The PDK used here is ASAP7 with modified .lib files: the timing, capacitance and power values were changed, while the .lef, .gds and wire RC files are unchanged. All results below are for the modified .lib, and differ from what the original PDK gives.

--- src/rtl/lz_normalizer_32.sv ---
// -----------------------------------------------------------------------------
// lz_normalizer_32
//
// Two-stage pipelined left-normalizer for the FP32 datapath. A 32-bit
// unnormalized word is shifted left until bit 31 is set; the shift amount
// (leading-zero count) is returned for the exponent-adjust stage.
//
//   S1 : registers the input word and its leading-zero count.
//   S2 : registers norm = data << lzc, the count, and an all-zero flag.
//        All out_* data ports come straight from S2 flops.
//
// Ports
//   clk_i        rising-edge clock
//   rst_i        synchronous, active-high reset
//   in_valid_i   input word valid
//   in_ready_o   block can accept an input this cycle
//   in_data_i    word to normalize
//   out_valid_o  result valid
//   out_ready_i  downstream accepts the result
//   out_norm_o   normalized word
//   out_lzc_o    leading-zero count, 0..WIDTH
//   out_zero_o   input word was all zeros
// -----------------------------------------------------------------------------
module lz_normalizer_32 #(
  parameter int WIDTH = 32,
  parameter int LZW   = 6
) (
  input  logic             clk_i,
  input  logic             rst_i,
  input  logic             in_valid_i,
  output logic             in_ready_o,
  input  logic [WIDTH-1:0] in_data_i,
  output logic             out_valid_o,
  input  logic             out_ready_i,
  output logic [WIDTH-1:0] out_norm_o,
  output logic [LZW-1:0]   out_lzc_o,
  output logic             out_zero_o
);

  // Priority scan from the MSB; an all-zero word yields WIDTH.
  function automatic logic [LZW-1:0] count_lz(input logic [WIDTH-1:0] w);
    logic [LZW-1:0] cnt;
    logic           found;
    cnt   = LZW'(WIDTH);
    found = 1'b0;
    for (int i = WIDTH - 1; i >= 0; i--) begin
      if (!found && w[i]) begin
        cnt   = LZW'(WIDTH - 1 - i);
        found = 1'b1;
      end else begin
        cnt   = cnt;
        found = found;
      end
    end
    return cnt;
  endfunction

  // Stage registers
  logic             s1_valid_q, s1_valid_d;
  logic [WIDTH-1:0] s1_data_q,  s1_data_d;
  logic [LZW-1:0]   s1_lzc_q,   s1_lzc_d;
  logic             s2_valid_q, s2_valid_d;
  logic [WIDTH-1:0] s2_norm_q,  s2_norm_d;
  logic [LZW-1:0]   s2_lzc_q,   s2_lzc_d;
  logic             s2_zero_q,  s2_zero_d;

  // Handshake terms
  logic s2_free_s;
  logic s2_load_s;
  logic in_xfer_s;

  // Handshake decode: S2 can take a word when empty or draining this cycle.
  // in_ready_o intentionally follows out_ready_i combinationally so a full
  // pipe can still accept a word in the same cycle it delivers one.
  always_comb begin
    s2_free_s  = !s2_valid_q || out_ready_i;
    s2_load_s  = s1_valid_q && s2_free_s;
    in_ready_o = !s1_valid_q || s2_free_s;
    in_xfer_s  = in_valid_i && in_ready_o;
  end

  // Next-state for both stages; data only moves on a real transfer so idle
  // input bus values never enter the pipe.
  always_comb begin
    s1_valid_d = s1_valid_q;
    s1_data_d  = s1_data_q;
    s1_lzc_d   = s1_lzc_q;
    s2_valid_d = s2_valid_q;
    s2_norm_d  = s2_norm_q;
    s2_lzc_d   = s2_lzc_q;
    s2_zero_d  = s2_zero_q;

    if (in_ready_o) begin
      s1_valid_d = in_valid_i;
    end else begin
      s1_valid_d = s1_valid_q;
    end

    if (in_xfer_s) begin
      s1_data_d = in_data_i;
      s1_lzc_d  = count_lz(in_data_i);
    end else begin
      s1_data_d = s1_data_q;
      s1_lzc_d  = s1_lzc_q;
    end

    if (s2_free_s) begin
      s2_valid_d = s1_valid_q;
    end else begin
      s2_valid_d = s2_valid_q;
    end

    if (s2_load_s) begin
      // A shift by WIDTH (all-zero word) yields zero, as required.
      s2_norm_d = s1_data_q << s1_lzc_q;
      s2_lzc_d  = s1_lzc_q;
      s2_zero_d = (s1_lzc_q == LZW'(WIDTH));
    end else begin
      s2_norm_d = s2_norm_q;
      s2_lzc_d  = s2_lzc_q;
      s2_zero_d = s2_zero_q;
    end
  end

  // Pipeline state register with synchronous reset that overrides any handshake.
  always_ff @(posedge clk_i) begin
    if (rst_i) begin
      s1_valid_q <= 1'b0;
      s1_data_q  <= '0;
      s1_lzc_q   <= '0;
      s2_valid_q <= 1'b0;
      s2_norm_q  <= '0;
      s2_lzc_q   <= '0;
      s2_zero_q  <= 1'b0;
    end else begin
      s1_valid_q <= s1_valid_d;
      s1_data_q  <= s1_data_d;
      s1_lzc_q   <= s1_lzc_d;
      s2_valid_q <= s2_valid_d;
      s2_norm_q  <= s2_norm_d;
      s2_lzc_q   <= s2_lzc_d;
      s2_zero_q  <= s2_zero_d;
    end
  end

  assign out_valid_o = s2_valid_q;
  assign out_norm_o  = s2_norm_q;
  assign out_lzc_o   = s2_lzc_q;
  assign out_zero_o  = s2_zero_q;

endmodule
--- config.mk ---
export PLATFORM = asap7
export DESIGN_NAME = lz_normalizer_32
export DESIGN_NICKNAME = d
export VERILOG_FILES = /design/src/rtl/lz_normalizer_32.sv
export SDC_FILE = /design/constraint.sdc
export NUM_CORES = 1
export LEC_CHECK = 0
export ABC_CLOCK_PERIOD_IN_PS = 240
export BC_NLDM_LIB_FILES = /design/modified/asap7sc7p5t_AO_RVT_FF_nldm_211120.lib /design/modified/asap7sc7p5t_INVBUF_RVT_FF_nldm_220122.lib /design/modified/asap7sc7p5t_OA_RVT_FF_nldm_211120.lib /design/modified/asap7sc7p5t_SIMPLE_RVT_FF_nldm_211120.lib /design/modified/asap7sc7p5t_SEQ_RVT_FF_nldm_220123.lib
export BUFFER_PORTS_ARGS = -buffer_cell BUFx4_ASAP7_75t_R
export CORE_MARGIN = 1
export CORE_UTILIZATION = 56
export CORNER = BC
export DETAILED_ROUTE_END_ITERATION = 7
export PLACE_DENSITY = 0.89
export SLEW_MARGIN = 25
export SYNTH_ARGS = -nofsm -noshare
export SYNTH_HDL_FRONTEND = slang
export SYNTH_SLANG_ARGS = --single-unit
--- constraint.sdc ---
# times in ps, capacitances in fF
create_clock -name clk_i -period 240 [get_ports clk_i]
set_input_delay 48 -clock clk_i [delete_from_list [all_inputs] [get_ports clk_i]]
set_output_delay 48 -clock clk_i [all_outputs]
set_load 1 [all_outputs]
--- asap7_excerpts/config.mk ---
# Excerpt of asap7/config.mk
# The design's config.mk overrides what is set with ?=.
export DONT_USE_CELLS          = *x1p*_ASAP7* *xp*_ASAP7*
export DONT_USE_CELLS          += SDF* ICG*
export MIN_ROUTING_LAYER       ?= M2
export MIN_CLK_ROUTING_LAYER   ?= M4
export MAX_ROUTING_LAYER       ?= M7
--- asap7_excerpts/tech.lef ---
# Excerpt of asap7/lef/asap7_tech_1x_201209.lef
LAYER M1
  TYPE ROUTING ;
  DIRECTION VERTICAL ;
  PITCH 0.036 ;
  WIDTH 0.018 ;
END M1
LAYER M2
  TYPE ROUTING ;
  DIRECTION HORIZONTAL ;
  WIDTH 0.018 ;
  PITCH 0.045 0.036 ;
END M2
LAYER M3
  TYPE ROUTING ;
  DIRECTION VERTICAL ;
  PITCH 0.036 ;
  WIDTH 0.018 ;
END M3
LAYER M4
  TYPE ROUTING ;
  DIRECTION HORIZONTAL ;
  PITCH 0.048 ;
  WIDTH 0.024 ;
END M4
LAYER M5
  TYPE ROUTING ;
  DIRECTION VERTICAL ;
  PITCH 0.048 ;
  WIDTH 0.024 ;
END M5
LAYER M6
  TYPE ROUTING ;
  DIRECTION HORIZONTAL ;
  PITCH 0.064 ;
  WIDTH 0.032 ;
END M6
LAYER M7
  TYPE ROUTING ;
  DIRECTION VERTICAL ;
  PITCH 0.064 ;
  WIDTH 0.032 ;
  TYPE ROUTING ;
  DIRECTION VERTICAL ;
END M7
# Excerpt of asap7/lef/asap7sc7p5t_28_R_1x_220121a.lef
SITE asap7sc7p5t
  CLASS CORE ;
  SIZE 0.054 BY 0.270 ;
END asap7sc7p5t
--- asap7_excerpts/setRC.tcl ---
# Excerpt of asap7/setRC.tcl
# kohm/um and fF/um, for estimates until the routed wires are extracted.
set_layer_rc -layer M2 -resistance 4.62311E-02 -capacitance 1.84542E-01
set_layer_rc -layer M3 -resistance 3.63251E-02 -capacitance 1.53955E-01
set_layer_rc -layer M4 -resistance 2.03083E-02 -capacitance 1.89434E-01
set_layer_rc -layer M5 -resistance 1.93005E-02 -capacitance 1.71593E-01
set_layer_rc -layer M6 -resistance 1.18619E-02 -capacitance 1.76146E-01
set_layer_rc -layer M7 -resistance 1.25311E-02 -capacitance 1.47030E-01
set_wire_rc -signal -resistance 3.23151E-02 -capacitance 1.73323E-01
set_wire_rc -clock -resistance 5.13971E-02 -capacitance 1.44549E-01
--- asap7_excerpts/modified/cells.lib ---
/* modified .lib (not the original values) */
/* An excerpt, not the whole library; the values are the modified ones that the flow read. It holds,
   for a selection of cell families, the type with the most total area after synthesis of the first
   run. It also covers part of the worst setup path after synthesis of the first run. Delay tables
   are given for some arcs of that path, cut to the rows and columns near its slews and loads. Where
   several tables fit an arc's edges, the slowest sets its delay; tables that set no delay on this
   path are left out. The other tables are samples, cut to their first index points. All files have
   the units and conditions of the first. Other cells, attributes and tables are omitted. */
/* /design/modified/asap7sc7p5t_AO_RVT_FF_nldm_211120.lib (modified) */
library (asap7sc7p5t_AO_RVT_FF_nldm_211120) {
  delay_model : table_lookup;
  capacitive_load_unit (1,ff);
  leakage_power_unit : "1pW";
  time_unit : "1ps";
  voltage_unit : "1V";
  nom_voltage : 0.77;
  lu_table_template (delay_template_7x7_x1) {
    variable_1 : input_net_transition;
    variable_2 : total_output_net_capacitance;
  }
  power_lut_template (power_template_7x7_x1) {
    variable_1 : input_transition_time;
    variable_2 : total_output_net_capacitance;
  }
  cell (AO21x1_ASAP7_75t_R) {
    area : 0.08748;
    leakage_power () {
      value : 32.806;
    }
    pin (Y) {
      direction : output;
      function : "(A1 * A2) + (B)";
      max_capacitance : 46.08;
      internal_power () {
        related_pin : "B";
        when : "(!A1 * !A2)";
        rise_power (power_template_7x7_x1) {
          index_1 ("5, 10");
          index_2 ("0.72, 1.44, 2.88");
          values ( \
            "0.0847028, 0.0886876, 0.0921434", \
            "0.0806358, 0.0839147, 0.0874915" \
          );
        }
      }
    }
    pin (A1) {
      direction : input;
      capacitance : 0.601408;
      rise_capacitance : 0.601408;
      fall_capacitance : 0.593249;
    }
    pin (A2) {
      direction : input;
      capacitance : 0.615148;
      rise_capacitance : 0.615148;
      fall_capacitance : 0.614981;
    }
    pin (B) {
      direction : input;
      capacitance : 0.615429;
      rise_capacitance : 0.608013;
      fall_capacitance : 0.615429;
    }
  }
  cell (AO32x1_ASAP7_75t_R) {
    area : 0.11664;
    pin (Y) {
      direction : output;
      function : "(A1 * A2 * A3) + (B1 * B2)";
      max_capacitance : 46.08;
      timing () {
        related_pin : "B1";
        timing_sense : positive_unate;
        timing_type : combinational;
        when : "(A1 * A2 * !A3 * B2)";
        cell_rise (delay_template_7x7_x1) {
          index_1 ("5, 10, 20");
          index_2 ("0.72, 1.44, 2.88");
          values ( \
            "11.6147, 13.533, 16.7353", \
            "12.643, 14.5573, 17.7628", \
            "14.4842, 16.395, 19.5981" \
          );
        }
      }
    }
    pin (A1) {
      direction : input;
      capacitance : 0.539255;
      rise_capacitance : 0.534502;
      fall_capacitance : 0.539255;
    }
    pin (A2) {
      direction : input;
      capacitance : 0.455645;
      rise_capacitance : 0.455645;
      fall_capacitance : 0.452396;
    }
    pin (A3) {
      direction : input;
      capacitance : 0.501925;
      rise_capacitance : 0.501925;
      fall_capacitance : 0.498417;
    }
    pin (B1) {
      direction : input;
      capacitance : 0.471332;
      rise_capacitance : 0.470604;
      fall_capacitance : 0.471332;
    }
    pin (B2) {
      direction : input;
      capacitance : 0.429796;
      rise_capacitance : 0.429796;
      fall_capacitance : 0.424816;
    }
  }
}
/* /design/modified/asap7sc7p5t_INVBUF_RVT_FF_nldm_220122.lib (modified) */
library (asap7sc7p5t_INVBUF_RVT_FF_nldm_211120) {
  lu_table_template (delay_template_7x7_x1) {
    variable_1 : input_net_transition;
    variable_2 : total_output_net_capacitance;
  }
  cell (BUFx2_ASAP7_75t_R) {
    area : 0.0729;
    leakage_power () {
      value : 40.8799;
    }
    pin (Y) {
      direction : output;
      function : "A";
      max_capacitance : 92.16;
    }
    pin (A) {
      direction : input;
      capacitance : 0.577042;
      rise_capacitance : 0.577042;
      fall_capacitance : 0.576706;
    }
  }
  cell (BUFx3_ASAP7_75t_R) {
    area : 0.08748;
    pin (Y) {
      direction : output;
      function : "A";
      max_capacitance : 92.16;
      timing () {
        related_pin : "A";
        timing_sense : positive_unate;
        timing_type : combinational;
        cell_fall (delay_template_7x7_x1) {
          index_1 ("5, 10");
          index_2 ("2.88, 5.76, 11.52");
          values ( \
            "16.2671, 19.4725, 25.1338", \
            "18.1729, 21.3703, 27.0338" \
          );
        }
      }
    }
    pin (A) {
      direction : input;
      capacitance : 0.693513;
      rise_capacitance : 0.693366;
      fall_capacitance : 0.693513;
    }
  }
  cell (INVx1_ASAP7_75t_R) {
    area : 0.04374;
    leakage_power () {
      value : 25.4406;
    }
    pin (Y) {
      direction : output;
      function : "!A";
      max_capacitance : 46.08;
      timing () {
        related_pin : "A";
        timing_sense : negative_unate;
        timing_type : combinational;
        cell_rise (delay_template_7x7_x1) {
          index_1 ("5, 10, 20");
          index_2 ("0.72, 1.44, 2.88");
          values ( \
            "4.7877, 6.60815, 10.1729", \
            "6.15016, 8.15834, 11.707", \
            "8.0783, 10.7458, 14.9491" \
          );
        }
      }
    }
    pin (A) {
      direction : input;
      capacitance : 0.827296;
      rise_capacitance : 0.82725;
      fall_capacitance : 0.827296;
    }
  }
}
/* /design/modified/asap7sc7p5t_OA_RVT_FF_nldm_211120.lib (modified) */
library (asap7sc7p5t_OA_RVT_FF_nldm_211120) {
  lu_table_template (delay_template_7x7_x1) {
    variable_1 : input_net_transition;
    variable_2 : total_output_net_capacitance;
  }
  power_lut_template (power_template_7x7_x1) {
    variable_1 : input_transition_time;
    variable_2 : total_output_net_capacitance;
  }
  cell (OA211x2_ASAP7_75t_R) {
    area : 0.11664;
    leakage_power () {
      value : 72.5142;
    }
    pin (Y) {
      direction : output;
      function : "(A1 * B * C) + (A2 * B * C)";
      max_capacitance : 92.16;
      timing () {
        related_pin : "A1";
        timing_sense : positive_unate;
        timing_type : combinational;
        cell_rise (delay_template_7x7_x1) {
          index_1 ("5, 10, 20");
          index_2 ("1.44, 2.88, 5.76");
          values ( \
            "21.1013, 24.2454, 29.4383", \
            "22.6488, 25.6886, 30.9064", \
            "25.6282, 28.7418, 33.94" \
          );
        }
      }
      internal_power () {
        related_pin : "C";
        when : "(!A1 * A2 * B)";
        rise_power (power_template_7x7_x1) {
          index_1 ("5, 10");
          index_2 ("1.44, 2.88");
          values ( \
            "0.217684, 0.223375", \
            "0.215665, 0.221163" \
          );
        }
      }
    }
    pin (A1) {
      direction : input;
      capacitance : 0.703516;
      rise_capacitance : 0.697631;
      fall_capacitance : 0.703516;
    }
    pin (A2) {
      direction : input;
      capacitance : 0.741545;
      rise_capacitance : 0.741087;
      fall_capacitance : 0.741545;
    }
    pin (B) {
      direction : input;
      capacitance : 0.568122;
      rise_capacitance : 0.568122;
      fall_capacitance : 0.559378;
    }
    pin (C) {
      direction : input;
      capacitance : 0.581439;
      rise_capacitance : 0.581439;
      fall_capacitance : 0.570885;
    }
  }
}
/* /design/modified/asap7sc7p5t_SIMPLE_RVT_FF_nldm_211120.lib (modified) */
library (asap7sc7p5t_SIMPLE_RVT_FF_nldm_250407) {
  lu_table_template (delay_template_7x7) {
    variable_1 : input_net_transition;
    variable_2 : total_output_net_capacitance;
  }
  cell (AND2x2_ASAP7_75t_R) {
    area : 0.08748;
    cell_leakage_power : 68.5421;
    leakage_power () {
      value : 68.5421;
    }
    pin (Y) {
      direction : output;
      function : "(A * B)";
      max_capacitance : 92.16;
      timing () {
        related_pin : "B";
        timing_sense : positive_unate;
        timing_type : combinational;
        cell_rise (delay_template_7x7) {
          index_1 ("20, 40");
          index_2 ("2.88, 5.76, 11.52");
          values ( \
            "24.9844, 30.1197, 39.458", \
            "29.2046, 34.3997, 43.8836" \
          );
        }
      }
    }
    pin (A) {
      direction : input;
      capacitance : 0.62208;
      rise_capacitance : 0.62208;
      fall_capacitance : 0.60966;
    }
    pin (B) {
      direction : input;
      capacitance : 0.634712;
      rise_capacitance : 0.633753;
      fall_capacitance : 0.634712;
    }
  }
  cell (NAND2x1_ASAP7_75t_R) {
    area : 0.08748;
    cell_leakage_power : 49.6555;
    leakage_power () {
      value : 49.6555;
    }
    pin (Y) {
      direction : output;
      function : "(!A) + (!B)";
      max_capacitance : 46.08;
      timing () {
        related_pin : "A";
        timing_sense : negative_unate;
        timing_type : combinational;
        cell_rise (delay_template_7x7) {
          index_1 ("5, 10");
          index_2 ("0.72, 1.44");
          values ( \
            "7.59984, 9.56206", \
            "9.2061, 11.18" \
          );
        }
      }
    }
    pin (A) {
      direction : input;
      capacitance : 1.24083;
      rise_capacitance : 1.24083;
      fall_capacitance : 1.20211;
    }
    pin (B) {
      direction : input;
      capacitance : 1.24263;
      rise_capacitance : 1.24078;
      fall_capacitance : 1.24263;
    }
  }
  cell (NOR2x1_ASAP7_75t_R) {
    area : 0.08748;
    cell_leakage_power : 25.2301;
    leakage_power () {
      value : 25.2301;
    }
    pin (Y) {
      direction : output;
      function : "(!A * !B)";
      max_capacitance : 46.08;
    }
    pin (A) {
      direction : input;
      capacitance : 0.958707;
      rise_capacitance : 0.92642;
      fall_capacitance : 0.958707;
    }
    pin (B) {
      direction : input;
      capacitance : 0.971687;
      rise_capacitance : 0.971687;
      fall_capacitance : 0.969962;
    }
  }
  cell (NOR2x2_ASAP7_75t_R) {
    area : 0.1458;
    pin (Y) {
      direction : output;
      function : "(!A * !B)";
      max_capacitance : 92.16;
      timing () {
        related_pin : "B";
        timing_sense : negative_unate;
        timing_type : combinational;
        cell_fall (delay_template_7x7) {
          index_1 ("5, 10");
          index_2 ("5.76, 11.52, 23.04");
          values ( \
            "12.5357, 20.1356, 35.1952", \
            "14.2372, 21.8904, 36.9851" \
          );
        }
      }
    }
    pin (A) {
      direction : input;
      capacitance : 1.85531;
      rise_capacitance : 1.79413;
      fall_capacitance : 1.85531;
    }
    pin (B) {
      direction : input;
      capacitance : 1.95939;
      rise_capacitance : 1.95939;
      fall_capacitance : 1.95568;
    }
  }
  cell (OR3x1_ASAP7_75t_R) {
    area : 0.08748;
    cell_leakage_power : 33.4911;
    leakage_power () {
      value : 33.4911;
    }
    pin (Y) {
      direction : output;
      function : "(A) + (B) + (C)";
      max_capacitance : 46.08;
      timing () {
        related_pin : "C";
        timing_sense : positive_unate;
        timing_type : combinational;
        cell_fall (delay_template_7x7) {
          index_1 ("20, 40");
          index_2 ("0.72, 1.44, 2.88");
          values ( \
            "20.7717, 23.1472, 27.1092", \
            "23.1443, 25.5982, 29.6745" \
          );
        }
      }
    }
    pin (A) {
      direction : input;
      capacitance : 0.699454;
      rise_capacitance : 0.699454;
      fall_capacitance : 0.69814;
    }
    pin (B) {
      direction : input;
      capacitance : 0.65611;
      rise_capacitance : 0.643562;
      fall_capacitance : 0.65611;
    }
    pin (C) {
      direction : input;
      capacitance : 0.691507;
      rise_capacitance : 0.677484;
      fall_capacitance : 0.691507;
    }
  }
}
/* /design/modified/asap7sc7p5t_SEQ_RVT_FF_nldm_220123.lib (modified) */
library (asap7sc7p5t_SEQ_RVT_FF_nldm_220123) {
  lu_table_template (delay_template_7x7) {
    variable_1 : input_net_transition;
    variable_2 : total_output_net_capacitance;
  }
  power_lut_template (passive_power_template_7x1) {
    variable_1 : input_transition_time;
  }
  cell (DFFHQNx1_ASAP7_75t_R) {
    area : 0.2916;
    leakage_power () {
      value : 91.9258;
    }
    pin (QN) {
      direction : output;
      function : "IQN";
      max_capacitance : 46.08;
      timing () {
        related_pin : "CLK";
        timing_sense : non_unate;
        timing_type : rising_edge;
        cell_rise (delay_template_7x7) {
          index_1 ("5, 10");
          index_2 ("0.72, 1.44, 2.88");
          values ( \
            "30.3794, 33.3776, 38.2796", \
            "31.795, 34.7574, 39.665" \
          );
        }
      }
    }
    pin (CLK) {
      direction : input;
      capacitance : 0.490689;
      rise_capacitance : 0.486402;
      fall_capacitance : 0.490689;
      internal_power () {
        when : "(!D * !QN)";
        fall_power (passive_power_template_7x1) {
          index_1 ("5, 10");
          values ( \
            "0.919722, 0.912298" \
          );
        }
      }
    }
    pin (D) {
      direction : input;
      capacitance : 0.584069;
      rise_capacitance : 0.584069;
      fall_capacitance : 0.582101;
    }
    ff (IQN,IQNN) {
      clocked_on : "CLK";
      next_state : "!D";
    }
  }
}
The following results are with the modified .lib, not the original.
# The excerpt's cells in the synthesized netlist of the first run
synth_cell_usage:
  columns: ["cell", "count", "area_um2"]
  rows:
  - ["DFFHQNx1", 79, 23.036]
  - ["OA211x2", 87, 10.148]
  - ["AO21x1", 62, 5.424]
  - ["AND2x2", 44, 3.849]
  - ["INVx1", 88, 3.849]
  - ["NAND2x1", 36, 3.149]
  - ["BUFx2", 36, 2.624]
  - ["OR3x1", 29, 2.537]
  - ["AO32x1", 19, 2.216]
  - ["NOR2x1", 19, 1.662]
  - ["BUFx3", 12, 1.050]
  - ["NOR2x2", 1, 0.146]
  - ["types not in the excerpt (24)", 166, 20.164]
  - ["total", 678, 79.855]

# Slew, load and delay along the worst setup path after synthesis of the first run
# Ideal clock, no wire load.
synth_path_start:
  path_kind: "input-to-reg"
  port_arrival_ps: 48.0
synth_arcs:
  columns: ["cell", "arc", "edge_in_out", "in_slew_ps", "fanout", "load_cap_fF", "cell_delay_ps", "t_out_ps"]
  rows:
  - ["NOR2x2", "B->Y", "rise->fall", 0.0, 9, 6.57, 11.9, 59.9]
  - ["OR3x1", "C->Y", "fall->fall", 26.8, 1, 0.69, 21.5, 81.4]
  - ["BUFx3", "A->Y", "fall->fall", 8.0, 6, 7.05, 21.9, 103.3]
  - ["NOR2x1", "B->Y", "fall->rise", 17.5, 6, 3.89, 20.4, 123.7]
  - ["BUFx2", "A->Y", "rise->rise", 33.0, 10, 6.11, 31.2, 154.9]
  - ["AND2x2", "B->Y", "rise->rise", 25.4, 8, 3.77, 27.7, 182.6]
  - ["AO32x1", "B1->Y", "rise->rise", 18.3, 1, 0.58, 13.8, 196.4]
synth_path_end:
  t_arrival_ps: 196.4
  required_time_ps: 226.5
  path_slack_ps: 30.0

The following results are with the modified .lib, not the original.
==> summary.md, run 1 <==
| Metric | Value |
|---|---|
| Warnings, synthesis | `1` |
| CP Depth | `7` |
| Vias in the first global route | `5956` |
| Static Leak | `33.1 nW` |
| CTS H-tree lvls | `3` |
| Crit-path max cell delay | `54 ps` |
| Die width | `13.9 µm` |
| Final worst clock skew | `about 3.9 ps` |
| IO Count | `just under 80` |
| Die ar. | `194 µm²` |
| Status | `completed` |
| Crit-path cells | `BUFx6f -> AND2x2 -> OA211x2 -> AO21x1 -> OR4x1 -> OA211x2 -> OA21x2` |
| Slowest cell on crit path | `DFFHQNx2` |
| DR pass1 iterations | `4` |
| Design area | `90.1 µm²` |
| CP required | `296 ps` |
| Synthesized area per cell | `about 0.12 µm²` |
| Syn Inst Count | `678` |
| CTS Buf Count | `9` |
| CTS tree | `done` |
| M2 Track Usage GR | `0.253` |
| CTS Hold Bufs | `0` |
| Post-route minimum period | `231 ps` |
| M4 Usage GRT | `0.0293` |
| Unrepaired setup endpoints after global routing | `false` |
| Switching Fraction | `0.306` |
| M3 global-route usage | `0.222` |
| IO buf count | `76` |
| Clk buf depth | `2` |
| Non-filler cells, final | `833` |
| CP dominant cell by count | `OA211x2` |
| Fmax achieved | `4320 MHz` |
| Critical Path End Type | `flip-flop` |
| Share of cells above drive strength 1 | `0.434` |
| Syn Std Cell Area | `79.9 µm²` |
| Ys async rst share | `0` |
| Post-layout util | `0.653` |
| Worst Hold Class | `in2reg` |
| Routed vias/inst | `around 8` |
| Critical path buffers and inverters | `1` |
| Total net switching power | `0.425 mW` |
| Worst Reg-to-Reg Cells | `7` |
| Setup crit start kind | `flip-flop` |
| Routed WL | `1.75 mm` |
| Worst-path maximum fanout | `20` |
| Power, Total | `between 1 and 1.5 mW` |
| Final GP Congestion | `0.603` |
| Internal reg-to-reg setup slack | `approximately 8.5 ps` |
| Yosys cell types | `36` |
| Syn-to-layout area delta | `12.8%` |
| Initial core utilization | `0.579` |
| Clock power share | `0.193` |
| Placed inst area | `88.5 µm²` |
| Slew @ Worst Pin | `81.7 ps` |
| Antenna diode count | `0` |
| CP Capture Point | `out_norm_o[31]$_SDFFE_PP0P_` |
| Fin crit share | `0.964` |
| Post-route setup TNS | `0 ps` |
| DP HPWL | `1.39 mm` |
| Vias | `6674` |
| Yosys reg bits | `79` |
| Num Clock Sinks | `between 70 and 80` |
| DRT antenna net count | `0` |
| Clock Root Buffer | `BUFx4` |
| Comb power frac | `0.304` |
| Number of hold violations in the final report | `0` |
| Worst slew margin | `0.745` |
| Worst skew pair latency | `a little under 60 ps` |
| Syn nets | `between 700 and 800` |
| Worst reg2reg path startpoint | `s1_lzc_q[1]$_SDFFE_PP0P_` |
| Slew Limit Fails | `0` |
| Core Box Area | `around 140 µm²` |
| Sequential Power Share | `0.503` |
| FF-to-FF End | `out_norm_o[31]$_SDFFE_PP0P_` |
| CP Launch Point | `s1_lzc_q[1]$_SDFFE_PP0P_` |
| Global-route wire length before repair | `2.80 mm` |
| Worst-path clk slew | `21 ps` |
| Ys flop type | `DFFHQNx1` |
| Power Density | `about 15000 mW/mm²` |
| Nets | `778` |
| Seq/Total Area, Yosys | `0.288` |
| WP data arrival | `288 ps` |
| Rows | `43` |
| GR Util All Layers | `0.109` |
| Peak supply drop | `between 0.004 and 0.005 V` |
| Largest net degree at the start of global routing | `43` |
| Remaining Overflow, GRT | `0` |
| Height of the die | `13.9 µm` |
| Top delay family on crit path | `compound AO/OA/AOI/OAI gates` |
| CP Class | `reg2reg` |
| DRC viols | `0` |
| Max_cap viols | `0` |
| Final setup violation count | `0` |
| P_int | `a little under 1 mW` |
| Wire per inst | `2.10 µm` |
| Placed cells | `816` |
| Starting DRT DRC Count | `214` |
| Grt peak-use layer | `M2` |
-- worst min-delay path by stage --
stage                                      from                     endpoint  slack (ps)  cells past startpoint
floorplan           out_norm_o[20]$_SDFFE_PP0P_  out_norm_o[20]$_SDFFE_PP0P_          39                      2
global placement       s1_lzc_q[2]$_SDFFE_PP0P_     s1_lzc_q[2]$_SDFFE_PP0P_          38                      1
detailed placement   out_norm_o[8]$_SDFFE_PP0P_   out_norm_o[8]$_SDFFE_PP0P_          38                      2
CTS                                       rst_i      s1_valid_q$_SDFFE_PP0P_          10                      2
global route                              rst_i      s1_valid_q$_SDFFE_PP0P_          10                      2
finish                                    rst_i      s1_valid_q$_SDFFE_PP0P_          12                      2
-- cell families after synthesis --
kind of cell,after synthesis,synth area share
buffers and inverters,143,0.108
flip-flops,79,0.288
AND/OR/NAND/NOR,167,0.191
AO/OA/AOI/OAI,289,0.412
-- cell type report --
type	count	area, µm²
multi-input cells	456	48.2
clock buffers	11	1.06
clock inverters	5	0.350
inverters	88	3.85
flip-flops and latches	79	23.1
fillers	739	47.9
repair buffers	108	11.0
well taps	86	2.51
-- registers in the layout (all words and copies together), names as in the netlist --
register and count:
out_lzc_o 6, out_valid_o 1, out_norm_o 32, s1_valid_q 1, s1_lzc_q 6, s1_data_q 32
out_zero_o 1
-- power by group through the flow --
stage          logic, mW  registers [mW]  clock network, mW
6_report           0.422           0.697              0.267
5_1_grt            0.438           0.699              0.283
4_1_cts            0.418           0.698              0.266
3_5_place_dp       0.417           0.722                  0
3_3_place_gp       0.411           0.721                  0
2_1_floorplan      0.335           0.717                  0
-- placed cells by master, fill, tap and decap left out, drive strengths merged --
cell type / netlist / layout
OA222: 1 / 1
AO21: 62 / 62
DFFHQN: 79 / 79
OR3: 29 / 29
INV: 88 / 93
AO211: 2 / 2
AO222: 2 / 2
AOI21: 21 / 21
AND4: 2 / 2
AO22: 21 / 21
NAND2: 37 / 37
OA22: 1 / 1
OR4: 15 / 15
OR2: 7 / 7
BUF: 55 / 119
OA211: 87 / 87
AO221: 16 / 16
AOI221: 2 / 2
NOR2: 20 / 20
AO32: 19 / 19
NOR3: 1 / 1
OAI21: 2 / 2
OR5: 4 / 4
AND3: 6 / 6
OA21: 48 / 48
AND2: 46 / 46
AOI211: 4 / 4
OA31: 1 / 1
-- metrics by stage --
step	setup slack, ps	hold slack (ps)
final	8.55	11.7
after global routing	2.05	9.86
after CTS	3.27	10.2
after detailed placement	10.8	38.3
after global placement	13.6	37.8
after floorplan	30.0	39.1
-- repair_timing --
item,CTS,global route
setup buffers,0,1
resized for setup,3,0
setup endpoints to repair,1,1
pin swaps,0,0
-- cell usage after synthesis (2+ instances only) --
library cell	instances	area, µm²
AO211x2	2	0.467
AO32x1	19	2.22
AND2x2	44	3.85
OAI21x1	2	0.233
AND4x1	2	0.204
OR2x2	7	0.612
AND2x4	2	0.292
NAND2x1	36	3.15
AOI211x1	4	0.700
OR5x1	4	0.467
AO221x1	16	2.33
AOI21x1	21	2.45
OA211x2	87	10.1
AND3x1	6	0.525
OR4x1	15	1.53
AOI221x1	2	0.408
BUFx6f	4	0.583
INVx1	88	3.85
NOR2x1	19	1.66
DFFHQNx1	79	23.0
BUFx3	12	1.05
OR3x1	29	2.54
AO222x2	2	0.350
AO21x1	62	5.42
AO22x1	20	2.62
BUFx2	36	2.62
OA21x2	48	4.90
BUFx4f	2	0.233
-- layer usage --
| metal | wire, µm | up-vias | part of all wire |
|---|---|---|---|
| M7 | 0 | - | 0 |
| M6 | 0 | 0 | 0 |
| M5 | 49 | 0 | 0.028 |
| M4 | 180 | 63 | 0.10 |
| M3 | 869 | 453 | 0.50 |
| M2 | 654 | 3566 | 0.37 |
| M1 | - | 2592 | - |
Power figures use the tool's default switching activity.
==> inputs of run 2 (changes only) <==
--- a/config.mk
+++ b/config.mk
@@ -8,9 +8,10 @@
 export ABC_CLOCK_PERIOD_IN_PS = 240
 export BC_NLDM_LIB_FILES = /design/modified/asap7sc7p5t_AO_RVT_FF_nldm_211120.lib /design/modified/asap7sc7p5t_INVBUF_RVT_FF_nldm_220122.lib /design/modified/asap7sc7p5t_OA_RVT_FF_nldm_211120.lib /design/modified/asap7sc7p5t_SIMPLE_RVT_FF_nldm_211120.lib /design/modified/asap7sc7p5t_SEQ_RVT_FF_nldm_220123.lib
 export BUFFER_PORTS_ARGS = -buffer_cell BUFx4_ASAP7_75t_R
-export CORE_MARGIN = 1
+export CORE_MARGIN = 1.5
 export CORE_UTILIZATION = 56
 export CORNER = BC
+export CTS_BUF_LIST = BUFx8_ASAP7_75t_R
 export DETAILED_ROUTE_END_ITERATION = 7
 export PLACE_DENSITY = 0.89
 export SLEW_MARGIN = 25
The following results are with the modified .lib, not the original.
==> summary.md, run 2 (synthesized netlist as in run 1, its figures left out) <==
| Metric | Value |
|---|---|
| Status | `completed (unchanged)` |
| Routed vias/inst | `8.07 (was 8.01)` |
| IO Count | `77 (unchanged)` |
| Post-route minimum period | `239 ps (was 231 ps)` |
| Slew @ Worst Pin | `111 ps (was 81.7 ps)` |
| Worst-path maximum fanout | `48 (was 20)` |
| Crit-path max cell delay | `51 ps (was 54 ps)` |
| Die width | `14.9 µm (was 13.9 µm)` |
| Commonest non-fill, non-tap cell in the layout | `INVx1 (unchanged)` |
| Worst skew pair latency | `50 ps (was 58 ps)` |
| Power Density | `16000 mW/mm² (was 15400 mW/mm²)` |
| IO buf count | `76 (unchanged)` |
| Global-route wire length before repair | `2.88 mm (was 2.80 mm)` |
| Worst slew margin | `0.653 (was 0.745)` |
| Dpl ws | `11.3 ps (was 10.8 ps)` |
| Routed WL | `1.81 mm (was 1.75 mm)` |
| Rows | `43 (unchanged)` |
| Final worst setup slack | `1.37 ps (was 8.55 ps)` |
| Number of hold violations in the final report | `0 (unchanged)` |
| CP Launch Point | `s1_lzc_q[1]$_SDFFE_PP0P_ (unchanged)` |
| Critical path buffers and inverters | `1 (unchanged)` |
| Clk buf depth | `2 (unchanged)` |
| Final worst clock skew | `3.80 ps (was 3.94 ps)` |
| M2 Track Usage GR | `0.226 (was 0.253)` |
| Final GP Congestion | `0.563 (was 0.603)` |
| Fmax achieved | `4190 MHz (was 4320 MHz)` |
| Worst Reg-to-Reg Cells | `7 (unchanged)` |
| Max_cap viols | `0 (unchanged)` |
| DP HPWL | `1.44 mm (was 1.39 mm)` |
| Static Leak | `33.5 nW (was 33.1 nW)` |
| M4 Usage GRT | `0.0266 (was 0.0293)` |
| Nets | `776 (was 778)` |
| CTS H-tree lvls | `3 (unchanged)` |
| Hold Path Origin | `rst_i (unchanged)` |
| Post-route setup TNS | `0 ps (unchanged)` |
| Unrepaired setup endpoints after global routing | `false (unchanged)` |
| Vias in the first global route | `5951 (was 5956)` |
| DRC viols | `0 (unchanged)` |
| Die ar. | `223 µm² (was 194 µm²)` |
| Final setup violation count | `0 (unchanged)` |
| Grt peak-use layer | `M2 (unchanged)` |
| Setup crit start kind | `flip-flop (unchanged)` |
| Remaining Overflow, GRT | `0 (unchanged)` |
| Internal reg-to-reg setup slack | `1 ps (was 9 ps)` |
| DRT antenna net count | `0 (unchanged)` |
| Peak supply drop | `0.00507 V (was 0.00456 V)` |
| Num Clock Sinks | `79 (unchanged)` |
| CP required | `282 ps (was 296 ps)` |
| Top delay family on crit path | `compound AO/OA/AOI/OAI gates (unchanged)` |
| GR Util All Layers | `0.0965 (was 0.109)` |
| Slew Limit Fails | `0 (unchanged)` |
| Share of cells above drive strength 1 | `0.430 (was 0.434)` |
| Worst reg2reg path startpoint | `s1_lzc_q[1]$_SDFFE_PP0P_ (unchanged)` |
| Hold depth | `2 (unchanged)` |
| CTS Buf Count | `9 (unchanged)` |
| DR pass1 iterations | `5 (was 4)` |
| WP data arrival | `280 ps (was 288 ps)` |
| Core Box Area | `138 µm² (unchanged)` |
| Fin crit share | `0.994 (was 0.964)` |
| CTS tree | `done (unchanged)` |
| Starting DRT DRC Count | `301 (was 214)` |
| Worst-path clk slew | `16 ps (was 21 ps)` |
| Crit-path cells | `BUFx24 -> NAND2x1 -> OA21x2 -> OA22x2 -> OA211x2 -> OA21x2 -> OA21x2 (was BUFx6f -> AND2x2 -> OA211x2 -> AO21x1 -> OR4x1 -> OA211x2 -> OA21x2)` |
| Critical Path End Type | `flip-flop (unchanged)` |
| Height of the die | `14.9 µm (was 13.9 µm)` |
| Largest net degree at the start of global routing | `49 (was 43)` |
| FF-to-FF End | `out_norm_o[30]$_SDFFE_PP0P_ (was out_norm_o[31]$_SDFFE_PP0P_)` |
| Clock Root Buffer | `BUFx8 (was BUFx4)` |
| Hold Crit Endpoint | `s1_lzc_q[3]$_SDFFE_PP0P_ (was s1_valid_q$_SDFFE_PP0P_)` |
| Vias | `6694 (was 6674)` |
| M3 global-route usage | `0.191 (was 0.222)` |
| CP Class | `reg2reg (unchanged)` |
| Antenna diode count | `0 (unchanged)` |
| Initial core utilization | `0.579 (unchanged)` |
| CP dominant cell by count | `OA21x2 (was OA211x2)` |
| Syn-to-layout area delta | `13.6% (was 12.8%)` |
| Worst Hold Class | `in2reg (unchanged)` |
| Slowest cell on crit path | `DFFHQNx2 (unchanged)` |
| Wire per inst | `2.18 µm (was 2.10 µm)` |
| Commonest non-fill, non-tap cells in the layout | `INVx1, OA211x2, DFFHQNx1 (was INVx1, OA211x2, BUFx4)` |
==> run 2: cell types whose count changed in the layout (fill, tap and decap cells not counted), sizes merged <==
| cell | previous run | this run |
|---|---|---|
| BUF | 119 | 115 |
| INV | 93 | 94 |
==> run 2: per-stage QoR <==
step | utilization | power (mW) | hold WS, ps | instances | cell area (µm²)
5_1_grt | 0.658 | 1.48 | 19.9 | 830 | 90.7
3_5_place_dp | 0.642 | 1.14 | 38.1 | 814 | 88.6
4_1_cts | 0.658 | 1.45 | 20.1 | 830 | 90.7
3_3_place_gp | 0.642 | 1.13 | 38.1 | 814 | 88.6
2_1_floorplan | - | 1.05 | 39.1 | 678 | 79.9
6_report | 0.658 | 1.45 | 21.1 | 830 | 90.7
==> run 2: worst reg2reg max path, stage delays in order (launching register included) <==
cell      delay, ps
DFFHQNx2         51
BUFx24           35
NAND2x1          37
OA21x2           24
OA22x2           22
OA211x2          24
OA21x2           19
OA21x2           18
==> run 2: final cells by class <==
cell class	instances	area, µm²
flip-flops and latches	79	23.1
repair buffers	106	11.1
well taps	86	2.51
clock inverters	6	0.335
clock buffers	9	1.57
inverters	88	3.85
fillers	704	47.2
multi-input cells	456	48.3
==> run 2: repair_timing <==
action,CTS,global route
endpoints found under the setup margin,1,1
setup buffers,1,0
resized for setup,3,1
hold buffers,0,0
==> run 2: how the worst max path moves through the flow <==
stage	end	cells past startpoint	slack, ps
after global routing	out_norm_o[30]$_SDFFE_PP0P_	7	0.09
after floorplan	out_norm_o[10]$_SDFFE_PP0P_	7	30
after global placement	s1_lzc_q[5]$_SDFFE_PP0P_	7	15
final	out_norm_o[30]$_SDFFE_PP0P_	7	1
after CTS	in_ready_o	3	9
after detailed placement	out_norm_o[30]$_SDFFE_PP0P_	7	11
==> run 2: layer usage <==
metal  wire, µm  vias up
M4          209       52
M5           46        0
M1            -     2587
M6            0        0
M3          895      511
M2          655     3544
M7            0        -
==> run 2: where the power goes <==
group	switching (mW)	total [mW]	internal [mW]
clock network	0.175	0.323	0.147
registers	0.0250	0.702	0.677
logic	0.224	0.424	0.200
